### config.mk
export PLATFORM = asap7
export DESIGN_NAME = logic_op_unit
export DESIGN_NICKNAME = d
export VERILOG_FILES = /design/src/rtl/logic_op_unit.sv
export SDC_FILE = /design/constraint.sdc
export NUM_CORES = 1
export LEC_CHECK = 0
export ABC_AREA = 0
export BUFFER_PORTS_ARGS = -buffer_cell BUFx3_ASAP7_75t_R
export CORE_UTILIZATION = 38
export CORNER = BC
export CTS_BUF_LIST = BUFx4_ASAP7_75t_R BUFx8_ASAP7_75t_R BUFx16f_ASAP7_75t_R
export CTS_CLUSTER_DIAMETER = 15
export DETAILED_ROUTE_END_ITERATION = 6
export PLACE_DENSITY = 0.65
export RECOVER_POWER = 25
export SYNTH_ARGS = -nofsm -noshare
export SYNTH_HDL_FRONTEND = slang
export SYNTH_SLANG_ARGS = --single-unit
### constraint.sdc
# times in ps, capacitances in fF
create_clock -name clk -period 692 [get_ports clk]
set_input_delay 103.8 -clock clk [delete_from_list [all_inputs] [get_ports clk]]
set_output_delay 103.8 -clock clk [all_outputs]
set_load 2 [all_outputs]
### src/rtl/logic_op_unit.sv
// logic_op_unit: eight bitwise gate functions on WIDTH-bit operands, with a
// single-entry valid/ready result register. Manual mode runs one operation per
// input handshake. Sweep mode cycles through all eight functions, holding each
// for DWELL cycles, which is intended for LED demos on a board.
//
//   state  | meaning
//   MANUAL | one operation per in_valid/in_ready handshake
//   SWEEP  | auto-step through ops 0..7, one result per dwell period
//
// Function codes: 0 NAND, 1 AND, 2 NOR, 3 OR, 4 XOR, 5 XNOR, 6 BUF a, 7 NOT a
module logic_op_unit #(
  parameter int WIDTH = 8,
  parameter int DWELL = 50000000,
  parameter int CNT_W = $clog2(DWELL)
) (
  input  logic             clk,
  input  logic             rst,
  input  logic [WIDTH-1:0] a,
  input  logic [WIDTH-1:0] b,
  input  logic [2:0]       op_sel,
  input  logic             auto_en,
  input  logic             in_valid,
  output logic             in_ready,
  output logic [WIDTH-1:0] result,
  output logic [2:0]       result_op,
  output logic             out_valid,
  input  logic             out_ready,
  output logic [2:0]       cur_op
);

  typedef enum logic {
    MANUAL = 1'b0,
    SWEEP  = 1'b1
  } state_t;

  localparam logic [CNT_W-1:0] CNT_LAST = CNT_W'(DWELL - 1);

  state_t           state, state_nxt;
  logic [CNT_W-1:0] cnt, cnt_nxt;
  logic [2:0]       cur_op_nxt;
  logic [WIDTH-1:0] result_nxt;
  logic [2:0]       result_op_nxt;
  logic             out_valid_nxt;
  logic             free;

  function automatic logic [WIDTH-1:0] apply_op(input logic [2:0]       op,
                                                input logic [WIDTH-1:0] x,
                                                input logic [WIDTH-1:0] y);
    logic [WIDTH-1:0] r;
    case (op)
      3'd0:    r = ~(x & y);
      3'd1:    r = x & y;
      3'd2:    r = ~(x | y);
      3'd3:    r = x | y;
      3'd4:    r = x ^ y;
      3'd5:    r = ~(x ^ y);
      3'd6:    r = x;
      default: r = ~x;
    endcase
    return r;
  endfunction

  // A result can be replaced in the same cycle it is consumed.
  assign free = ~out_valid | out_ready;

  // Next-state, dwell timing, output-register load and handshake.
  always_comb begin
    state_nxt     = state;
    cnt_nxt       = cnt;
    cur_op_nxt    = cur_op;
    result_nxt    = result;
    result_op_nxt = result_op;
    out_valid_nxt = out_valid & ~out_ready;
    in_ready      = 1'b0;
    case (state)
      MANUAL: begin
        in_ready = free & ~rst;
        if (in_valid && free) begin
          result_nxt    = apply_op(op_sel, a, b);
          result_op_nxt = op_sel;
          out_valid_nxt = 1'b1;
        end
        if (auto_en) begin
          state_nxt  = SWEEP;
          cnt_nxt    = '0;
          cur_op_nxt = 3'd0;
        end
      end
      SWEEP: begin
        if (!auto_en) begin
          state_nxt  = MANUAL;
          cnt_nxt    = '0;
          cur_op_nxt = 3'd0;
        end else if (cnt == CNT_LAST) begin
          // Stall at dwell end until the output register can take the result.
          if (free) begin
            result_nxt    = apply_op(cur_op, a, b);
            result_op_nxt = cur_op;
            out_valid_nxt = 1'b1;
            cur_op_nxt    = cur_op + 3'd1;
            cnt_nxt       = '0;
          end
        end else begin
          cnt_nxt = cnt + CNT_W'(1);
        end
      end
      default: state_nxt = MANUAL;
    endcase
  end

  // State and output registers with synchronous reset.
  always_ff @(posedge clk) begin
    if (rst) begin
      state     <= MANUAL;
      cnt       <= '0;
      cur_op    <= 3'd0;
      result    <= '0;
      result_op <= 3'd0;
      out_valid <= 1'b0;
    end else begin
      state     <= state_nxt;
      cnt       <= cnt_nxt;
      cur_op    <= cur_op_nxt;
      result    <= result_nxt;
      result_op <= result_op_nxt;
      out_valid <= out_valid_nxt;
    end
  end

endmodule

==> results of run 1 <==
==> worst max-delay path, stage by stage <==
cell and delay [ps]:
BUFx2_ASAP7_75t_R 21, INVx1_ASAP7_75t_R 31, AND2x2_ASAP7_75t_R 28, OA21x2_ASAP7_75t_R 17, BUFx3_ASAP7_75t_R 13
==> cells in the mapped netlist, drive strengths merged, types with 5 or more instances <==
master   n
INV     52
AOI211  10
OA31     9
OR4     18
NOR3     6
NAND2   30
AO221   11
OA211   16
XNOR2   13
DFFHQN  42
AND2    12
NAND3    8
NOR2     9
OR2      8
AO21    12
OR3     28
BUF     23
OA21     8
AO32     5
XOR2     8
OR5      7
AND3    18
AO31    10
OAI21    6
==> cells in the final DEF, fill, tap and decap left out, types with 2 or more instances in the layout <==
master                 n
AO31x2_ASAP7_75t_R    10
BUFx3_ASAP7_75t_R     26
OR4x1_ASAP7_75t_R     18
BUFx4_ASAP7_75t_R      6
OA21x2_ASAP7_75t_R     8
AO221x1_ASAP7_75t_R   11
OAI21x1_ASAP7_75t_R    6
NAND2x1_ASAP7_75t_R   30
AND4x1_ASAP7_75t_R     4
AO22x1_ASAP7_75t_R     2
NOR2x1_ASAP7_75t_R     9
DFFHQNx1_ASAP7_75t_R  42
OA31x2_ASAP7_75t_R     9
XNOR2x2_ASAP7_75t_R   13
NAND3x1_ASAP7_75t_R    8
AO32x1_ASAP7_75t_R     5
AND3x1_ASAP7_75t_R    18
AO21x1_ASAP7_75t_R    12
OA211x2_ASAP7_75t_R   16
XOR2x2_ASAP7_75t_R     8
OR5x1_ASAP7_75t_R      7
NOR3x1_ASAP7_75t_R     6
OR2x2_ASAP7_75t_R      7
OR3x1_ASAP7_75t_R     28
AOI211x1_ASAP7_75t_R  10
BUFx2_ASAP7_75t_R     13
INVx1_ASAP7_75t_R     51
AND2x2_ASAP7_75t_R    12
==> cell families (layout without fill, tap and decap cells) <==
family / after synthesis / count (layout)
buffers and inverters: 75 / 99
AOI/OAI and AO/OA: 92 / 92
xor gates and xnor gates: 21 / 21
and+or+nand+nor: 148 / 148
DFF: 42 / 42
==> layer usage <==
layer / track usage (%) / wire, µm
M5: 1.538 / 22
M4: 1.911 / 53
M7: 0 / 0
M6: 0 / 0
M2: 13.88 / 363
M3: 13.13 / 458
==> through the flow <==
stage	std cells	worst slack, ps	hold slack (ps)	cell area [µm²]
2_1_floorplan	378	411.8	39.10	47.90
3_3_place_gp	476	379.2	40.80	51.77
3_5_place_dp	476	377.3	40.57	51.77
4_1_cts	484	377.1	41.24	52.78
5_1_grt	484	364.9	42.37	52.53
6_report	484	369.9	41.02	52.53
==> final cells by class <==
| cell class | count | share of cell area, % |
|---|---|---|
| clock inverter | 1 | 0.1388 |
| clock buffer | 7 | 1.776 |
| sequential | 42 | 23.31 |
| tap | 82 | 4.552 |
| inverter | 52 | 4.357 |
| multi-input combinational | 261 | 59.73 |
| timing repair buffer | 39 | 6.134 |
==> worst max path at each step <==
stage / endpoint / from / slack [ps] / cells past startpoint
after floorplan: in_ready / rst / 412 / 4
after global placement: in_ready / rst / 379 / 5
after detailed placement: in_ready / rst / 377 / 5
after CTS: in_ready / rst / 377 / 5
after global routing: in_ready / rst / 365 / 5
final: in_ready / rst / 370 / 5
==> registers in the layout, summed over array words and instances (netlist names) <==
register	cells
out_valid	1
cnt	26
result_op	3
state	1
result	8
cur_op	3
==> report_power, final <==
group	internal (mW)	switching [mW]
Clock	0.0345	0.0314
Sequential	0.0942	0.00190
Combinational	0.0216	0.0226
Total	0.150	0.0559
==> impl_metrics.tcl, run 1 <==
set metrics [dict create \
    detail_route.vias_per_cell 7.097 \
    rsz0062_at_grt "false" \
    syn_avg_cell_area_um2 0.1267 \
    post-route-period-util_pct 46.54 \
    drt_drc_violations_left 0 \
    drt.antenna.violating_nets 0 \
    ys_ff_latch 42 \
    post_synthesis_sequential_area_ratio_pct 25.57 \
    first_global_vias 3287 \
    place.detailed.hpwl_um 679.1 \
    floorplan.rows 41 \
    synth_top_area_share_pct 25.57 \
    layout-drive-gt1-share_pct 33.08 \
    area_of_the_core_region_um2 123.7 \
    timing.setup.critical_path_class "in2out" \
    ff_latch_area_um2 12.25 \
    maxSlewViolCount 0 \
    crit_path_start_kind "input port" \
    drt-initial-drc-count 78 \
    ios 40 \
    timing_worst_slew_pin_value_ps 156.0 \
    design.die.area_um2 174.9 \
    yosys.area_share.xor_xnor_pct 7.032 \
    outcome "finished clean" \
    cellPowerDensity_mw_per_mm2 3923 \
    insertion_delay_ps 44 \
    tritoncts "done" \
    hp-start "result[7]" \
    cts_buffers 5 \
    clock_tree.root_cell "BUFx4_ASAP7_75t_R" \
    max-vdd-ir-drop_uv 2007 \
    place_congestion 0.5415 \
    skew_ps 4.014 \
    clk_pin_slew_worst_paths_ps 20 \
    class_of_the_most_critical_hold_timing_path "reg2reg" \
    grt_start_max_net_pins 26 \
    cts_hold_buf 0 \
    worstReg2RegStart "cnt[0]" \
    post_synth_top_area_cell "DFFHQNx1_ASAP7_75t_R" \
    setup_viol 0 \
    drv.max_cap_violation_count 0 \
    globalRouteTotalUtil_pct 6.262 \
    largest_family_of_logic_cells_by_synthesized_area "simple AND/OR/NAND/NOR gates" \
    reg2regPathDepth 6 \
    period_minus_slack_ps 322.1 \
    port-buffer-count 39 \
    netlist_area_um2 47.90 \
    filler_cell_count 628 \
    fin_setup_tns_ps 0 \
    max_slew_margin_pct 51.25 \
    syn2layout_area_growth_pct 9.681 \
    average_wire_per_standard_cell_um 1.853 \
    vias 3435 \
    chipHeight_um 13.23 \
    wire_length_of_the_first_global_routing_pass_um 1479 \
    min_delay_worst_endpoint "result[7]" \
    floorplan.die.width_um 13.23 \
    critical_path_peak_fanout 12 \
    insertedDiodeCount 0 \
    footprint_of_the_multi_input_gates_um2 31.38 \
    async_flop_share_pct 0 \
    synth-adder-area-share_pct 0 \
    worst_ep_arrival_time_ps 218 \
    grt_overflow_total 0 \
    final_hold_viol_count 0 \
    number_of_nets_produced_by_synthesis 402 \
    floorplan.initialDensity_pct 38.71 \
    finalNetCount 425 \
    p_total_uw 206.1 \
    postCtsSetupRepairBufs 0 \
    ys_flop_type "DFFHQNx1_ASAP7_75t_R" \
    ys_top_cells_by_area "DFFHQNx1_ASAP7_75t_R (26%), NAND2x1_ASAP7_75t_R (5.5%), OR3x1_ASAP7_75t_R (5.1%)" \
    resized_cells_post_cts 0 \
    cts_max_level 2 \
    count_of_cell_types_in_the_netlist 33 \
    p_leak_nw 31.07 \
    clock_tree_sinks 42 \
    critPathRequiredTime_ps 588 \
    synthCells 378 \
    cts_buffer_depth 2 \
    first_pass_iters 4 \
    reg2reg_to "cnt[14]" \
    fmax_mhz 3105 \
    yosysWarningCount 1 \
    min_path_cells 1 \
    timing.critical_path.to_type "primary output" \
    finish.utilization_pct 42.45 \
    timing.reg2reg.setup_slack_ps 391 \
    yosys.area_share.simple_pct 30.44 \
    drt_wl_total_um 897 \
    synth_compound_gate_area_share_pct 28.16 \
]
(Power assumes the default switching activity.)
==> run 2, diff against run 1 <==
PLACE_DENSITY = 0.67   (was 0.65)
clock period = 280 ps   (was 692 ps; I/O delays follow)
==> impl_metrics.tcl, run 2 (synthesis gave the netlist of run 1 again) <==
set metrics [dict create \
    outcome "finished clean" \
    design.die.area_um2 174.9 \
    floorplan.rows 41 \
    clock_tree.root_cell "BUFx4_ASAP7_75t_R" \
    place_congestion 0.5302 \
    hp-start "rst" \
    drt_drc_violations_left 0 \
    wire_length_of_the_first_global_routing_pass_um 1524 \
    final_hold_viol_count 0 \
    worstReg2RegStart "cnt[2]" \
    insertion_delay_ps 44 \
    post-route-period-util_pct 93.58 \
    filler_cell_count 625 \
    cellPowerDensity_mw_per_mm2 9715 \
    drt-initial-drc-count 69 \
    cts_buffer_depth 2 \
    globalRouteTotalUtil_pct 6.398 \
    drt_wl_total_um 905 \
    drv.max_cap_violation_count 0 \
    reg2reg_to "cnt[25]" \
    reg2regPathDepth 7 \
    max_slew_margin_pct 69.87 \
    first_pass_iters 5 \
    placedInstanceArea_um2 52.56 \
    grt_overflow_total 0 \
    crit_path_start_kind "register" \
    ios 40 \
    detail_route.vias_per_cell 7.132 \
    finalNetCount 434 \
    tritoncts "done" \
    class_of_the_most_critical_hold_timing_path "in2reg" \
    p_leak_nw 32.34 \
    chipHeight_um 13.23 \
    max_flop_register "cnt" \
    postCtsSetupRepairBufs 0 \
    layout-drive-gt1-share_pct 34.55 \
    cts_max_level 2 \
    finish.instance_area_um2 53.42 \
    fmax_mhz 3816 \
    fin_setup_tns_ps 0 \
    reg.largest.list "cnt x26, result x8" \
    syn2layout_area_growth_pct 11.54 \
    floorplan.die.width_um 13.23 \
    timing.reg2reg.setup_slack_ps 18 \
    max-vdd-ir-drop_uv 4039 \
    largest_register_ff_count 26 \
    ff_latch_area_um2 12.25 \
    footprint_of_the_multi_input_gates_um2 31.43 \
    clk_pin_slew_worst_paths_ps 20 \
    vias 3516 \
    area_of_the_core_region_um2 123.7 \
    cts_buffers 5 \
    timing.critical_path.to_type "register" \
    skew_ps 3.335 \
    grt_start_max_net_pins 21 \
    maxSlewViolCount 0 \
    timing.setup.critical_path_class "reg2reg" \
    critPathRequiredTime_ps 323 \
    critical_path_peak_fanout 17 \
    drt.antenna.violating_nets 0 \
    setup_viol 0 \
    cts_hold_buf 0 \
    worst_ep_arrival_time_ps 305 \
    p_total_uw 519.0 \
    port-buffer-count 39 \
    clock_tree_sinks 42 \
    timing_worst_slew_pin_value_ps 96.42 \
    min_path_cells 2 \
    average_wire_per_standard_cell_um 1.836 \
    period_minus_slack_ps 262.0 \
    place.detailed.hpwl_um 695.4 \
    resized_cells_post_cts 0 \
    finish.utilization_pct 43.17 \
    floorplan.initialDensity_pct 38.71 \
    rsz0062_at_grt "false" \
    min_delay_worst_endpoint "result[1]" \
    layout_common_cells "INVx1_ASAP7_75t_R (51), DFFHQNx1_ASAP7_75t_R (42), BUFx3_ASAP7_75t_R (34)" \
    first_global_vias 3360 \
    leading_cell_type_in_the_layout_fill_and_taps_excluded "INVx1_ASAP7_75t_R" \
    insertedDiodeCount 0 \
]
run 2: worst max path at each step:
| stage | start | endpoint | slack [ps] | cells after the start |
|---|---|---|---|---|
| 2_1_floorplan | cnt[0] | cnt[14] | 31 | 8 |
| 3_3_place_gp | cnt[2] | cnt[21] | 23 | 7 |
| 3_5_place_dp | cnt[2] | cnt[17] | 20 | 7 |
| 4_1_cts | cnt[2] | cnt[21] | 19 | 7 |
| 5_1_grt | cnt[2] | cnt[21] | 12 | 7 |
| 6_report | cnt[2] | cnt[25] | 18 | 7 |
run 2: critical path, stage by stage, from the launching register on:
cell and delay (ps):
DFFHQNx1_ASAP7_75t_R 43, OR4x1_ASAP7_75t_R 46, OR2x6_ASAP7_75t_R 29, OR5x1_ASAP7_75t_R 39, OA31x2_ASAP7_75t_R 23, OA21x2_ASAP7_75t_R 33
BUFx3_ASAP7_75t_R 26, AND2x2_ASAP7_75t_R 17
run 2: cell type report:
class                      instances  share of cell area (%)
sequential                        42                   22.93
clock inverter                     1                  0.1092
clock buffer                       7                   1.883
tap                               82                   4.476
multi-input combinational        261                   58.84
inverter                          52                   4.285
timing repair buffer              48                   7.478
run 2: layer usage:
layer,GRT usage [%],routed length [µm],up-vias
M7,0,0,-
M6,0,0,0
M5,1.422,18,0
M4,2.226,77,24
M3,13.56,460,162
M2,13.87,348,1909
M1,-,-,1421
run 2: report_power, final:
| group | internal [mW] | total, mW | leakage, nW | switching (mW) |
|---|---|---|---|---|
| sequential | 0.233 | 0.236 | 6.88 | 0.00305 |
| combinational | 0.0548 | 0.112 | 24.6 | 0.0576 |
| clock | 0.0920 | 0.171 | 0.892 | 0.0788 |
run 2: per-stage QoR:
step | instances | hold slack (ps) | setup WS, ps
floorplan | 378 | 39.10 | 31.32
global placement | 485 | 40.66 | 22.90
detailed placement | 485 | 40.37 | 20.08
CTS | 493 | 8.290 | 19.44
global route | 493 | 11.48 | 11.68
finish | 493 | 12.61 | 17.98
==> run 3, diff against run 2 <==
--- a/config.mk
+++ b/config.mk
@@ -13,4 +13,5 @@
 export CTS_CLUSTER_DIAMETER = 15
 export DETAILED_ROUTE_END_ITERATION = 6
+export GPL_TIMING_DRIVEN = 0
 export PLACE_DENSITY = 0.67
 export RECOVER_POWER = 25
==> constraint.sdc (replaced) <==
# times in ps, capacitances in fF
create_clock -name clk -period 280 [get_ports clk]
set_input_delay 84 -clock clk [delete_from_list [all_inputs] [get_ports clk]]
set_output_delay 84 -clock clk [all_outputs]
set_load 2 [all_outputs]
==> impl_metrics.tcl, run 3 (synthesis gave the netlist of run 1 again) <==
set metrics [dict create \
    outcome "finished clean" \
    largest_register_ff_count 26 \
    crit_path_start_kind "register" \
    timing_worst_slew_pin_value_ps 54.78 \
    wire_length_of_the_first_global_routing_pass_um 1517 \
    critical_path.max_stage_delay_ps 52 \
    leading_cell_type_in_the_layout_fill_and_taps_excluded "INVx1_ASAP7_75t_R" \
    finish.instance_area_um2 53.92 \
    floorplan.die.width_um 13.23 \
    floorplan.initialDensity_pct 38.71 \
    resized_cells_post_cts 0 \
    drt.antenna.violating_nets 0 \
    p_total_uw 514.3 \
    max-vdd-ir-drop_uv 6021 \
    worstReg2RegStart "cnt[0]" \
    placedInstanceArea_um2 53.09 \
    insertedDiodeCount 0 \
    min_delay_worst_endpoint "result[1]" \
    hp-start "result[1]" \
    cts_hold_buf 0 \
    average_wire_per_standard_cell_um 1.844 \
    port-buffer-count 32 \
    timing.reg2reg.setup_slack_ps 15 \
    first_pass_iters 4 \
    timing.setup.critical_path_class "reg2reg" \
    cts_buffers 5 \
    placement.setup.worst_slack_ps 9.130 \
    clk_pin_slew_worst_paths_ps 21 \
    period_minus_slack_ps 264.6 \
    cp_top_family "simple AND/OR/NAND/NOR gates" \
    min_path_cells 1 \
    critical_path_peak_fanout 10 \
    floorplan.rows 41 \
    setup_viol 0 \
    timing.critical_path.to_type "register" \
    grt_overflow_total 0 \
    ios 40 \
    drt-initial-drc-count 61 \
    first_global_vias 3303 \
    critPathRequiredTime_ps 315 \
    cts_buffer_depth 2 \
    p_leak_nw 32.77 \
    grt_start_max_net_pins 14 \
    postCtsSetupRepairBufs 0 \
    reg2reg_to "cnt[14]" \
    rsz0062_at_grt "false" \
    clock_tree.root_cell "BUFx4_ASAP7_75t_R" \
    max_flop_register "cnt" \
    cts_max_level 2 \
    worst_hold_slack_ps 40.36 \
    vias 3502 \
    drt_drc_violations_left 0 \
    detail_route.vias_per_cell 7.004 \
    insertion_delay_ps 44 \
    syn2layout_area_growth_pct 12.57 \
    final_hold_viol_count 0 \
    reg.largest.list "cnt x26, result x8" \
    critical_path.cell_chain "OR4x1 > BUFx6f > OR2x6 > OR5x1 > OR3x1 > BUFx6f > NAND2x1 > OA211x2" \
    cp_num_buf_inv 2 \
    maxSlewViolCount 0 \
    fmax_mhz 3779 \
    skew_ps 3.600 \
    max_slew_margin_pct 82.88 \
    class_of_the_most_critical_hold_timing_path "reg2reg" \
    globalRouteTotalUtil_pct 6.442 \
    reg2regPathDepth 8 \
    clock_tree_sinks 42 \
    critical-path-slowest-cell "DFFHQNx1_ASAP7_75t_R" \
    area_of_the_core_region_um2 123.7 \
    cellPowerDensity_mw_per_mm2 9538 \
    drt_wl_total_um 922 \
    post-route-period-util_pct 94.51 \
    design.die.area_um2 174.9 \
    place_congestion 0.5197 \
    tritoncts "done" \
    drv.max_cap_violation_count 0 \
    chipHeight_um 13.23 \
    place.detailed.hpwl_um 715.4 \
    finalNetCount 441 \
    layout_common_cells "INVx1_ASAP7_75t_R (51), DFFHQNx1_ASAP7_75t_R (42), BUFx2_ASAP7_75t_R (30), NAND2x1_ASAP7_75t_R (30), OR3x1_ASAP7_75t_R (28)" \
    worst_ep_arrival_time_ps 300 \
    critical_path_depth 8 \
    layout-drive-gt1-share_pct 35.65 \
    worst_path_most_repeated_cell "BUFx6f_ASAP7_75t_R" \
    fin_setup_tns_ps 0 \
    postLayoutSetupSlackWorst_ps 15.37 \
]
## run 3: area by class of cell
class                      instances  area, µm²
buffer                            23      1.925
clock buffer                       7     0.9331
clock inverter                     1    0.07290
fill                             604      69.82
inverter                          52      2.289
multi-input combinational        261      31.43
sequential                        42      12.25
tap                               82      2.391
timing repair buffer              32      2.624
## run 3: worst max-delay path by stage
stage	startpoint	to	slack, ps
after floorplan	op_sel[1]	result[4]	25
after global placement	op_sel[1]	result[4]	11
after detailed placement	op_sel[1]	result[4]	9
after CTS	cnt[0]	cnt[14]	16
after global routing	cnt[0]	cnt[14]	10
final	cnt[0]	cnt[14]	15
## run 3: worst reg2reg max path: cells and delay by family (launching register included)
kind                   cells  stage delay (ps)
buffers and inverters      2               37
DFF                        1               52
and+or+nand+nor            5              141
AOI/OAI and AO/OA          1               27
## run 3: per-layer routing
layer  up-vias  global-route usage [%]  routed length [µm]
M2        1893                   14.27                 350
M5           0                   1.259                  18
M1        1435                       -                   -
M7           -                       0                   0
M3         150                   13.79                 477
M6           0                       0                   0
M4          24                   1.934                  76
## run 3: power by group
group / internal (mW) / switching (mW)
Clock: 0.0852 / 0.0792
Combinational: 0.0554 / 0.0583
Sequential: 0.232 / 0.00364
## run 3: stage by stage
step	cells	utilization, %
after floorplan	378	-
after global placement	492	42.90
after detailed placement	492	42.90
after CTS	500	43.71
after global routing	500	43.57
final	500	43.57
